**config.mk**
```make
export PLATFORM = ihp-sg13g2
export DESIGN_NAME = lifo_buffer_flat
export DESIGN_NICKNAME = d
export VERILOG_FILES = /design/src/rtl/lifo_buffer_if.sv /design/src/rtl/lifo_buffer.sv /design/src/flat_wrapper.sv
export SDC_FILE = /design/constraint.sdc
export NUM_CORES = 1
export LEC_CHECK = 0
export BUFFER_PORTS_ARGS = -buffer_cell sg13g2_buf_2
export CAP_MARGIN = 20
export CORE_MARGIN = 20
export CORE_UTILIZATION = 34
export CTS_BUF_LIST = sg13g2_buf_8
export DETAILED_ROUTE_END_ITERATION = 10
export SLEW_MARGIN = 5
export SYNTH_ARGS = -nofsm -noshare
export SYNTH_HDL_FRONTEND = slang
export SYNTH_SLANG_ARGS = --single-unit
```
**constraint.sdc**
```tcl
create_clock -name clk -period 1.3 [get_ports clk]
set_input_delay 0 -clock clk [delete_from_list [all_inputs] [get_ports clk]]
set_output_delay 0 -clock clk [all_outputs]
set_load 0.05 [all_outputs]
```
**src/rtl/lifo_buffer_if.sv**
```systemverilog
// Push/pop/status bundle for lifo_buffer. The master drives the requests
// and the slave (the stack) returns data and status.
interface lifo_buffer_if #(
    parameter int WORD_BITS = 8,
    parameter int ADRS_BITS = 3
);
  logic                 clr;
  logic                 push;
  logic [WORD_BITS-1:0] push_data;
  logic                 pop;
  logic [WORD_BITS-1:0] pop_data;
  logic                 pop_valid;
  logic [WORD_BITS-1:0] top_data;
  logic [ADRS_BITS:0]   count;
  logic                 empty;
  logic                 full;
  logic                 almost_empty;
  logic                 almost_full;
  logic                 overflow;
  logic                 underflow;

  modport master (
    output clr, push, push_data, pop,
    input  pop_data, pop_valid, top_data, count, empty, full,
           almost_empty, almost_full, overflow, underflow
  );

  modport slave (
    input  clr, push, push_data, pop,
    output pop_data, pop_valid, top_data, count, empty, full,
           almost_empty, almost_full, overflow, underflow
  );
endinterface

```
**src/rtl/lifo_buffer.sv**
```systemverilog
// Parametrised stack with exact count, threshold flags, registered pop output,
// combinational top-of-stack peek and sticky overflow/underflow errors.
module lifo_buffer #(
    parameter int WORD_BITS = 8,
    parameter int ADRS_BITS = 3,
    parameter int AF_LEVEL  = (2 ** ADRS_BITS) - 1,
    parameter int AE_LEVEL  = 1
) (
    input logic            clk,
    input logic            rst,
    lifo_buffer_if.slave   bus
);
  localparam int DEPTH = 2 ** ADRS_BITS;
  localparam int CNT_W = ADRS_BITS + 1;
  localparam logic [CNT_W-1:0] CNT_ONE   = CNT_W'(1);
  localparam logic [CNT_W-1:0] CNT_DEPTH = CNT_W'(DEPTH);
  localparam logic [CNT_W-1:0] CNT_AF    = CNT_W'(AF_LEVEL);
  localparam logic [CNT_W-1:0] CNT_AE    = CNT_W'(AE_LEVEL);

  logic [WORD_BITS-1:0] mem [DEPTH];

  logic [CNT_W-1:0]     count_reg;
  logic [WORD_BITS-1:0] pop_data_reg;
  logic                 pop_valid_reg;
  logic                 overflow_reg;
  logic                 underflow_reg;

  logic                 is_empty;
  logic                 is_full;
  logic [ADRS_BITS-1:0] top_idx;
  logic                 wr_en;
  logic [ADRS_BITS-1:0] wr_addr;

  assign is_empty = (count_reg == '0);
  assign is_full  = (count_reg == CNT_DEPTH);
  // Low bits of count minus one wrap to DEPTH-1 when the stack is full.
  assign top_idx  = count_reg[ADRS_BITS-1:0] - ADRS_BITS'(1);

  always_comb begin
    wr_en   = 1'b0;
    wr_addr = count_reg[ADRS_BITS-1:0];
    if (!rst && !bus.clr && bus.push) begin
      if (bus.pop) begin
        wr_en   = !is_empty;
        wr_addr = top_idx;
      end else begin
        wr_en   = !is_full;
      end
    end
  end

  always_ff @(posedge clk) begin
    if (wr_en) begin
      mem[wr_addr] <= bus.push_data;
    end
  end

  always_ff @(posedge clk) begin
    if (rst) begin
      count_reg     <= '0;
      pop_data_reg  <= '0;
      pop_valid_reg <= 1'b0;
      overflow_reg  <= 1'b0;
      underflow_reg <= 1'b0;
    end else if (bus.clr) begin
      count_reg     <= '0;
      pop_valid_reg <= 1'b0;
      overflow_reg  <= 1'b0;
      underflow_reg <= 1'b0;
    end else begin
      pop_valid_reg <= 1'b0;
      unique case ({bus.push, bus.pop})
        2'b10: begin
          if (is_full) overflow_reg <= 1'b1;
          else         count_reg    <= count_reg + CNT_ONE;
        end
        2'b01: begin
          if (is_empty) begin
            underflow_reg <= 1'b1;
          end else begin
            pop_data_reg  <= mem[top_idx];
            pop_valid_reg <= 1'b1;
            count_reg     <= count_reg - CNT_ONE;
          end
        end
        2'b11: begin
          // Empty stack bypasses the pushed word straight to the output.
          pop_data_reg  <= is_empty ? bus.push_data : mem[top_idx];
          pop_valid_reg <= 1'b1;
        end
        default: ;
      endcase
    end
  end

  assign bus.pop_data     = pop_data_reg;
  assign bus.pop_valid    = pop_valid_reg;
  assign bus.top_data     = is_empty ? '0 : mem[top_idx];
  assign bus.count        = count_reg;
  assign bus.empty        = is_empty;
  assign bus.full         = is_full;
  assign bus.almost_empty = (count_reg <= CNT_AE);
  assign bus.almost_full  = (count_reg >= CNT_AF);
  assign bus.overflow     = overflow_reg;
  assign bus.underflow    = underflow_reg;
endmodule
```
**src/flat_wrapper.sv**
```systemverilog
// flat-port wrapper written by rule: the top's interface ports become plain ports
module lifo_buffer_flat 
#(
    parameter int WORD_BITS = 8,
    parameter int ADRS_BITS = 3,
    parameter int AF_LEVEL  = (2 ** ADRS_BITS) - 1,
    parameter int AE_LEVEL  = 1
)
  (clk, rst, bus_clr, bus_push, bus_push_data, bus_pop, bus_pop_data, bus_pop_valid, bus_top_data, bus_count, bus_empty, bus_full, bus_almost_empty, bus_almost_full, bus_overflow, bus_underflow);
  lifo_buffer_if #(.WORD_BITS(WORD_BITS), .ADRS_BITS(ADRS_BITS)) bus_i ();
  input logic clk;
  input logic rst;
  input wire logic [$bits(bus_i.clr)-1:0] bus_clr;
  input wire logic [$bits(bus_i.push)-1:0] bus_push;
  input wire logic [$bits(bus_i.push_data)-1:0] bus_push_data;
  input wire logic [$bits(bus_i.pop)-1:0] bus_pop;
  output wire logic [$bits(bus_i.pop_data)-1:0] bus_pop_data;
  output wire logic [$bits(bus_i.pop_valid)-1:0] bus_pop_valid;
  output wire logic [$bits(bus_i.top_data)-1:0] bus_top_data;
  output wire logic [$bits(bus_i.count)-1:0] bus_count;
  output wire logic [$bits(bus_i.empty)-1:0] bus_empty;
  output wire logic [$bits(bus_i.full)-1:0] bus_full;
  output wire logic [$bits(bus_i.almost_empty)-1:0] bus_almost_empty;
  output wire logic [$bits(bus_i.almost_full)-1:0] bus_almost_full;
  output wire logic [$bits(bus_i.overflow)-1:0] bus_overflow;
  output wire logic [$bits(bus_i.underflow)-1:0] bus_underflow;
  assign bus_i.clr = bus_clr;
  assign bus_i.push = bus_push;
  assign bus_i.push_data = bus_push_data;
  assign bus_i.pop = bus_pop;
  assign bus_pop_data = bus_i.pop_data;
  assign bus_pop_valid = bus_i.pop_valid;
  assign bus_top_data = bus_i.top_data;
  assign bus_count = bus_i.count;
  assign bus_empty = bus_i.empty;
  assign bus_full = bus_i.full;
  assign bus_almost_empty = bus_i.almost_empty;
  assign bus_almost_full = bus_i.almost_full;
  assign bus_overflow = bus_i.overflow;
  assign bus_underflow = bus_i.underflow;
  lifo_buffer #(.WORD_BITS(WORD_BITS), .ADRS_BITS(ADRS_BITS), .AF_LEVEL(AF_LEVEL), .AE_LEVEL(AE_LEVEL)) u_core (.clk(clk), .rst(rst), .bus(bus_i));
endmodule
```
==> reports/metrics.cfg, run 1 <==
[logic_synthesis]
synth_comb_area_leader = multiplexers
netlist_instances = 331
synth.avg_cell_area_um2 = 22.0
yosysUniqueCellTypes = 34
muxShareOfSynthArea_pct = 26.4
yosysSeqAreaShare_pct = 53.1
synth-xor-area-share_pct = 0.598
synth_top_area_share_pct = 53.1
yosys_warnings = 1
synth_compound_area_share_pct = 4.81
ys_ff_latch = 79
synthesis.area_um2 = 7290
yosys.area_share.simple_pct = 10.0
synth_area_leader_cell = dfrbpq_1
synthTopCellsByArea = dfrbpq_1 (53%), mux2_1 (22%), mux4_1 (4.2%), a221oi_1 (1.8%), nor2_1 (1.7%)

[clock_network]
path_clk_slew_ps = 30
numCtsBuffers = 17
clockBufferDepth = 2
cts_sinks = 79
clk_latency_ps = 230
cts_max_level = 4
cts_tree = done
cts-root-buf = buf_8

[global_routing]
gr-total-overflow = 0
grtUsagemetal3_pct = 9.46
grt_max_degree = 17
grt_pass1_wl_um = 21500
antenna_found_initial = 0
grt_use_metal4_pct = 0
grt.busiest_layer = Metal2
grt_pass1_vias = 3141
grt_use_total_pct = 5.63
use_metal2_pct = 13.5

[die]
fp-row-count = 38
dieArea_um2 = 34700
taps = 0
coreArea_um2 = 21000
initial_core_util_pct = 34.8
io_pins = 40
die_height_um = 186
die_w_um = 186

[critical_path]
crit_buf_inv = 3
crit_path_top_delay_cell = dfrbpq_2
critical-path-max-stage-delay_ps = 210
regToRegSetupSlack_ps = 60
critPathLaunchType = register
endpoint_kind = output pin
r2r-start = u_core.bus.count[1]
reg2reg_depth = 7
cp_top_family = multiplexers
cp_cell_sequence = buf_8 -> buf_16 -> mux2_1 -> a221oi_1 -> mux2_1 -> nor2_2 -> buf_8
cp.required_ps = 1300
arrival_ps = 1270
crit_type = reg2out
rr_endpoint = u_core.mem[7][6]
crit_fanout = 8

[power]
combPwrFrac_pct = 4.9
pwr-share-seq_pct = 64.1
p_total_mw = 5.36
p_sw_uw = 842
p_int_mw = 4.52
powerDensity_nw_per_um2 = 580
p_leak_nw = 790
ir_worst_vdd_mv = 9.97
netSwitchingFraction_pct = 15.7
power.share.clock_pct = 30.9

[timing]
slew_headroom_pct = 91.2
skew_ps = 5.44
fanout_violations = 1
final_max_slew_viol_count = 0
finalCritPeriodShare_pct = 97.4
clock.fmax_ghz = 0.790
rsz0062_at_grt = true
tns_ps = 0
min_period_ps = 1270
setup_viol = 0
final_hold_viol_count = 0
worst_hold_slack_ps = 13.0
worst_pin_slew_ps = 222
setup_ws_ps = 34.4

[place]
place_area_um2 = 8330
gp_congestion = 0.469
pre_cts_ws_ps = 57.7
hpwl_um = 10800
port_buffers = 39
dp.cells = 464

[worst_hold_path]
hp-start = bus_push_data[6]
holdPathStages = 2
hold_path_end = u_core.mem[0][6]
hold_path.class = in2reg

[cells_and_area]
antennaDiodeCount = 0
layout_common_cells = mux2_1 (88), tiehi (79), dfrbpq_1 (77), buf_2 (39), buf_1 (36)
finalInstanceArea_um2 = 9240
instances_no_fill = 514
final_common_cell = mux2_1
nets = 514
largest_reg_flops = 64
layout-drive-gt1-share_pct = 19.6
syn_to_final_growth_pct = 26.8
fin_util_pct = 44.1

[route]
routed_wl_um = 14300
detail-route-antenna-nets = 0
vias_per_cell = 5.75
remaining_drc_errors = 0
first_pass_iters = 4
drt-wirelength-per-cell_um = 27.8
num_vias = 2954
drt_iter0_markers = 164

[status]
status = finished with violations
violations = fanout limit

[job]
drv_cap = 0

[how the worst max path moves through the flow]
stage	depth (start not counted)	start	endpoint	slack (ps)
floorplan	6	u_core.bus.count[1]	u_core.bus.overflow	-50
global placement	6	u_core.bus.count[3]	bus_top_data[5]	20
detailed placement	6	u_core.bus.count[3]	u_core.bus.pop_data[7]	60
CTS	7	u_core.bus.count[0]	bus_top_data[6]	2
global route	7	u_core.bus.count[0]	bus_top_data[6]	-40
finish	7	u_core.bus.count[0]	bus_top_data[6]	30
[cell usage after synthesis]
master    count
inv_1        13
or4_1         2
nor2b_1       3
nor2b_2       1
nor2_2        4
buf_4         2
or2_1         3
mux2_2        1
a22oi_1       1
nand4_1      10
nand2b_1      2
tiehi         1
buf_1        16
mux2_1       88
a21oi_2       2
a221oi_1      9
dfrbpq_1     79
or3_1         1
buf_16        1
xor2_1        1
xnor2_1       2
nor4_1        2
nand2_1      14
o21ai_1      10
buf_2         6
and2_1       12
a21oi_1       7
nor3_1        3
nor3_2        2
a21o_1        2
nand3_1       4
nor2_1       17
buf_8         2
mux4_1        8
[power by group through the flow]
stage	Sequential, mW	Combinational (mW)	Clock, mW
3_5_place_dp	3.47	0.238	0
4_1_cts	3.44	0.254	1.70
2_1_floorplan	3.47	0.176	0
6_report	3.44	0.265	1.66
5_1_grt	3.44	0.289	1.80
3_3_place_gp	3.46	0.238	0
[what timing repair did]
item                                    CTS  global route
setup buffers                             4            11
endpoints found under the setup margin    8            22
hold buffers                              3             0
gates resized for setup                  21            18
pin swaps                                 5             8
endpoints found under the hold margin     3             0
[cells by family after synthesis]
group	after synthesis
simple gates	80
xor+xnor	3
mux	97
flops	79
other cells	1
buf+inv	40
compound gates	31
[per-layer routing]
layer / up-vias / wire length (µm)
Metal4: 3 / 413
Metal1: 1526 / -
Metal5: - / 36
Metal2: 1367 / 7210
Metal3: 58 / 6620
[cell type report]
class | count | area (µm²)
Tie cell | 79 | 573
Sequential cell | 79 | 3870
Inverter | 13 | 72.6
Clock inverter | 15 | 81.6
Clock buffer | 17 | 401
Multi-Input combinational cell | 211 | 3100
Timing Repair Buffer | 100 | 1140
Fill cell | 1233 | 11700
(Power assumes the default switching activity.)
==> run 2: changes to the inputs <==
--- a/config.mk
+++ b/config.mk
@@ -7,10 +7,13 @@
 export LEC_CHECK = 0
 export BUFFER_PORTS_ARGS = -buffer_cell sg13g2_buf_2
 export CAP_MARGIN = 20
+export CELL_PAD_IN_SITES_DETAIL_PLACEMENT = 0
+export CELL_PAD_IN_SITES_GLOBAL_PLACEMENT = 1
 export CORE_MARGIN = 20
 export CORE_UTILIZATION = 34
 export CTS_BUF_LIST = sg13g2_buf_8
 export DETAILED_ROUTE_END_ITERATION = 10
+export PLACE_DENSITY_LB_ADDON = 0.1
 export SLEW_MARGIN = 5
 export SYNTH_ARGS = -nofsm -noshare
 export SYNTH_HDL_FRONTEND = slang
==> reports/metrics.cfg, run 2 (same netlist as run 1, synthesis figures left out) <==
[cells_and_area]
n_fill_cell = 1281  ; was 1,233
layout-drive-gt1-share_pct = 20.3  ; was 19.6%
instances_no_fill = 516  ; was 514
finalInstanceArea_um2 = 9270  ; was 9240 µm²
nets = 517  ; was 514
antennaDiodeCount = 0  ; unchanged
largest_reg_flops = 64  ; unchanged
syn_to_final_growth_pct = 27.2  ; was 26.8%
layout_common_cells = mux2_1 (85), tiehi (79), dfrbpq_1 (77), buf_2 (38), buf_1 (38)  ; was mux2_1 (88), tiehi (79), dfrbpq_1 (77), buf_2 (39), buf_1 (36)
final_common_cell = mux2_1  ; unchanged

[timing]
slew_headroom_pct = 89.7  ; was 91.2%
setup_ws_ps = 64.5  ; was 34.4 ps
final_max_slew_viol_count = 0  ; unchanged
worst_hold_slack_ps = 4.82  ; was 13.0 ps
finalCritPeriodShare_pct = 95.0  ; was 97.4%
skew_ps = 5.38  ; was 5.44 ps
clock.fmax_ghz = 0.809  ; was 0.790 GHz
setup_viol = 0  ; unchanged
min_period_ps = 1240  ; was 1270 ps
rsz0062_at_grt = true  ; unchanged
final_hold_viol_count = 0  ; unchanged
worst_pin_slew_ps = 259  ; was 222 ps
fanout_violations = 1  ; unchanged

[worst_hold_path]
hold_path.class = in2reg  ; unchanged

[route]
drt_iter0_markers = 114  ; was 164
first_pass_iters = 4  ; unchanged
detail-route-antenna-nets = 0  ; unchanged
remaining_drc_errors = 0  ; unchanged
wl_metal3_um = 7370  ; was 6620 µm
vias_per_cell = 5.59  ; was 5.75
routed_wl_um = 15100  ; was 14,300 µm
drt-metal2-wl_um = 7560  ; was 7210 µm
metal4WireLength_um = 187  ; was 413 µm
num_vias = 2884  ; was 2,954
drt-wirelength-per-cell_um = 29.3  ; was 27.8 µm

[die]
die_w_um = 186  ; unchanged
coreArea_um2 = 21000  ; unchanged
io_pins = 40  ; unchanged
die_height_um = 186  ; unchanged
fp-row-count = 38  ; unchanged
dieArea_um2 = 34700  ; unchanged
initial_core_util_pct = 34.8  ; unchanged
taps = 0  ; unchanged

[power]
ir_worst_vdd_mv = 5.19  ; was 9.97 mV
p_total_mw = 5.39  ; was 5.36 mW
p_leak_nw = 776  ; was 790 nW
powerDensity_nw_per_um2 = 582  ; was 580 nW/µm²

[global_routing]
antenna_found_initial = 0  ; unchanged
grt_pass1_wl_um = 22800  ; was 21,500 µm
grt_max_degree = 17  ; unchanged
gr-total-overflow = 0  ; unchanged
grt_pass1_vias = 3183  ; was 3,141
grt_use_total_pct = 6.15  ; was 5.63%

[job]
drv_cap = 0  ; unchanged

[clock_network]
path_clk_slew_ps = 30  ; about the same
numCtsBuffers = 17  ; unchanged
cts_sinks = 79  ; unchanged
cts_tree = done  ; unchanged
clk_latency_ps = 230  ; about the same
clockBufferDepth = 2  ; unchanged
cts-root-buf = buf_8  ; unchanged
cts_max_level = 4  ; unchanged

[place]
port_buffers = 39  ; unchanged
hpwl_um = 11500  ; was 10,800 µm
gp_congestion = 0.480  ; was 0.469
pre_cts_ws_ps = 26.5  ; was 57.7 ps
place_area_um2 = 8410  ; was 8330 µm²
dp.cells = 471  ; was 464

[critical_path]
critPathLaunchType = register  ; unchanged
crit_type = reg2out  ; unchanged
cp.required_ps = 1300  ; about the same
crit_fanout = 8  ; unchanged
arrival_ps = 1240  ; was 1270 ps
endpoint_kind = output pin  ; unchanged

[status]
violations = fanout limit  ; unchanged
status = finished with violations  ; unchanged

run 2: cell count changes in the layout (fill, tap and decap cells not counted):
cell,before,now
inv_1,27,26
buf_1,36,38
mux2_1,88,85
buf_8,31,34
mux2_2,1,4
buf_2,39,38
buf_16,1,0
run 2: final cells by class:
| type | instances | area (µm²) | area share (%) |
|---|---|---|---|
| Clock inverter | 14 | 76.2 | 0.822 |
| Timing Repair Buffer | 103 | 1170 | 12.6 |
| Clock buffer | 17 | 401 | 4.32 |
| Tie cell | 79 | 573 | 6.18 |
| Multi-Input combinational cell | 211 | 3100 | 33.5 |
| Inverter | 13 | 72.6 | 0.783 |
| Sequential cell | 79 | 3870 | 41.8 |
run 2: critical path: stages, from the launching register on:
cell and delay (ps):
dfrbpq_2 230, buf_8 100, nor2_2 60, xnor2_1 120, buf_8 120, mux2_2 190
nor2_2 80, buf_8 100
run 2: repair_timing:
| action | 4_1_cts | 5_1_grt |
|---|---|---|
| pin swaps | 1 | 2 |
| endpoints found under the hold margin | 2 | 1 |
| endpoints found under the setup margin | 8 | 27 |
| hold buffers | 2 | 1 |
| resized for setup | 21 | 18 |
| setup buffers | 5 | 6 |
run 2: stage by stage:
stage	utilization [%]	setup TNS [ps]
6_report	44.2	0
5_1_grt	44.2	-22.5
4_1_cts	43.3	0
3_5_place_dp	40.1	0
3_3_place_gp	40.1	0
2_1_floorplan	-	-45.7
run 2: power breakdown:
group	switching, mW	internal (mW)
combinational	0.142	0.126
clock	0.705	0.984
sequential	0.0313	3.40
total	0.878	4.52
run 2: routing by layer:
layer / global-route usage (%) / vias to the layer above / share of wire, %
Metal5: 0 / - / 0
Metal4: 0 / 0 / 1.2
Metal3: 11.0 / 35 / 49
Metal2: 13.9 / 1318 / 50
Metal1: - / 1531 / -
run 2: worst paths after layout:
| path | start | to | slack, ps | cells past startpoint |
|---|---|---|---|---|
| hold reg to reg | u_core.bus.underflow | u_core.bus.underflow | 280 | 2 |
| setup reg to reg | u_core.bus.count[0] | u_core.mem[2][7] | 80 | 6 |
| setup / recovery | u_core.bus.count[0] | bus_top_data[7] | 60 | 7 |
| hold / removal | bus_push_data[7] | u_core.mem[7][7] | 5 | 2 |
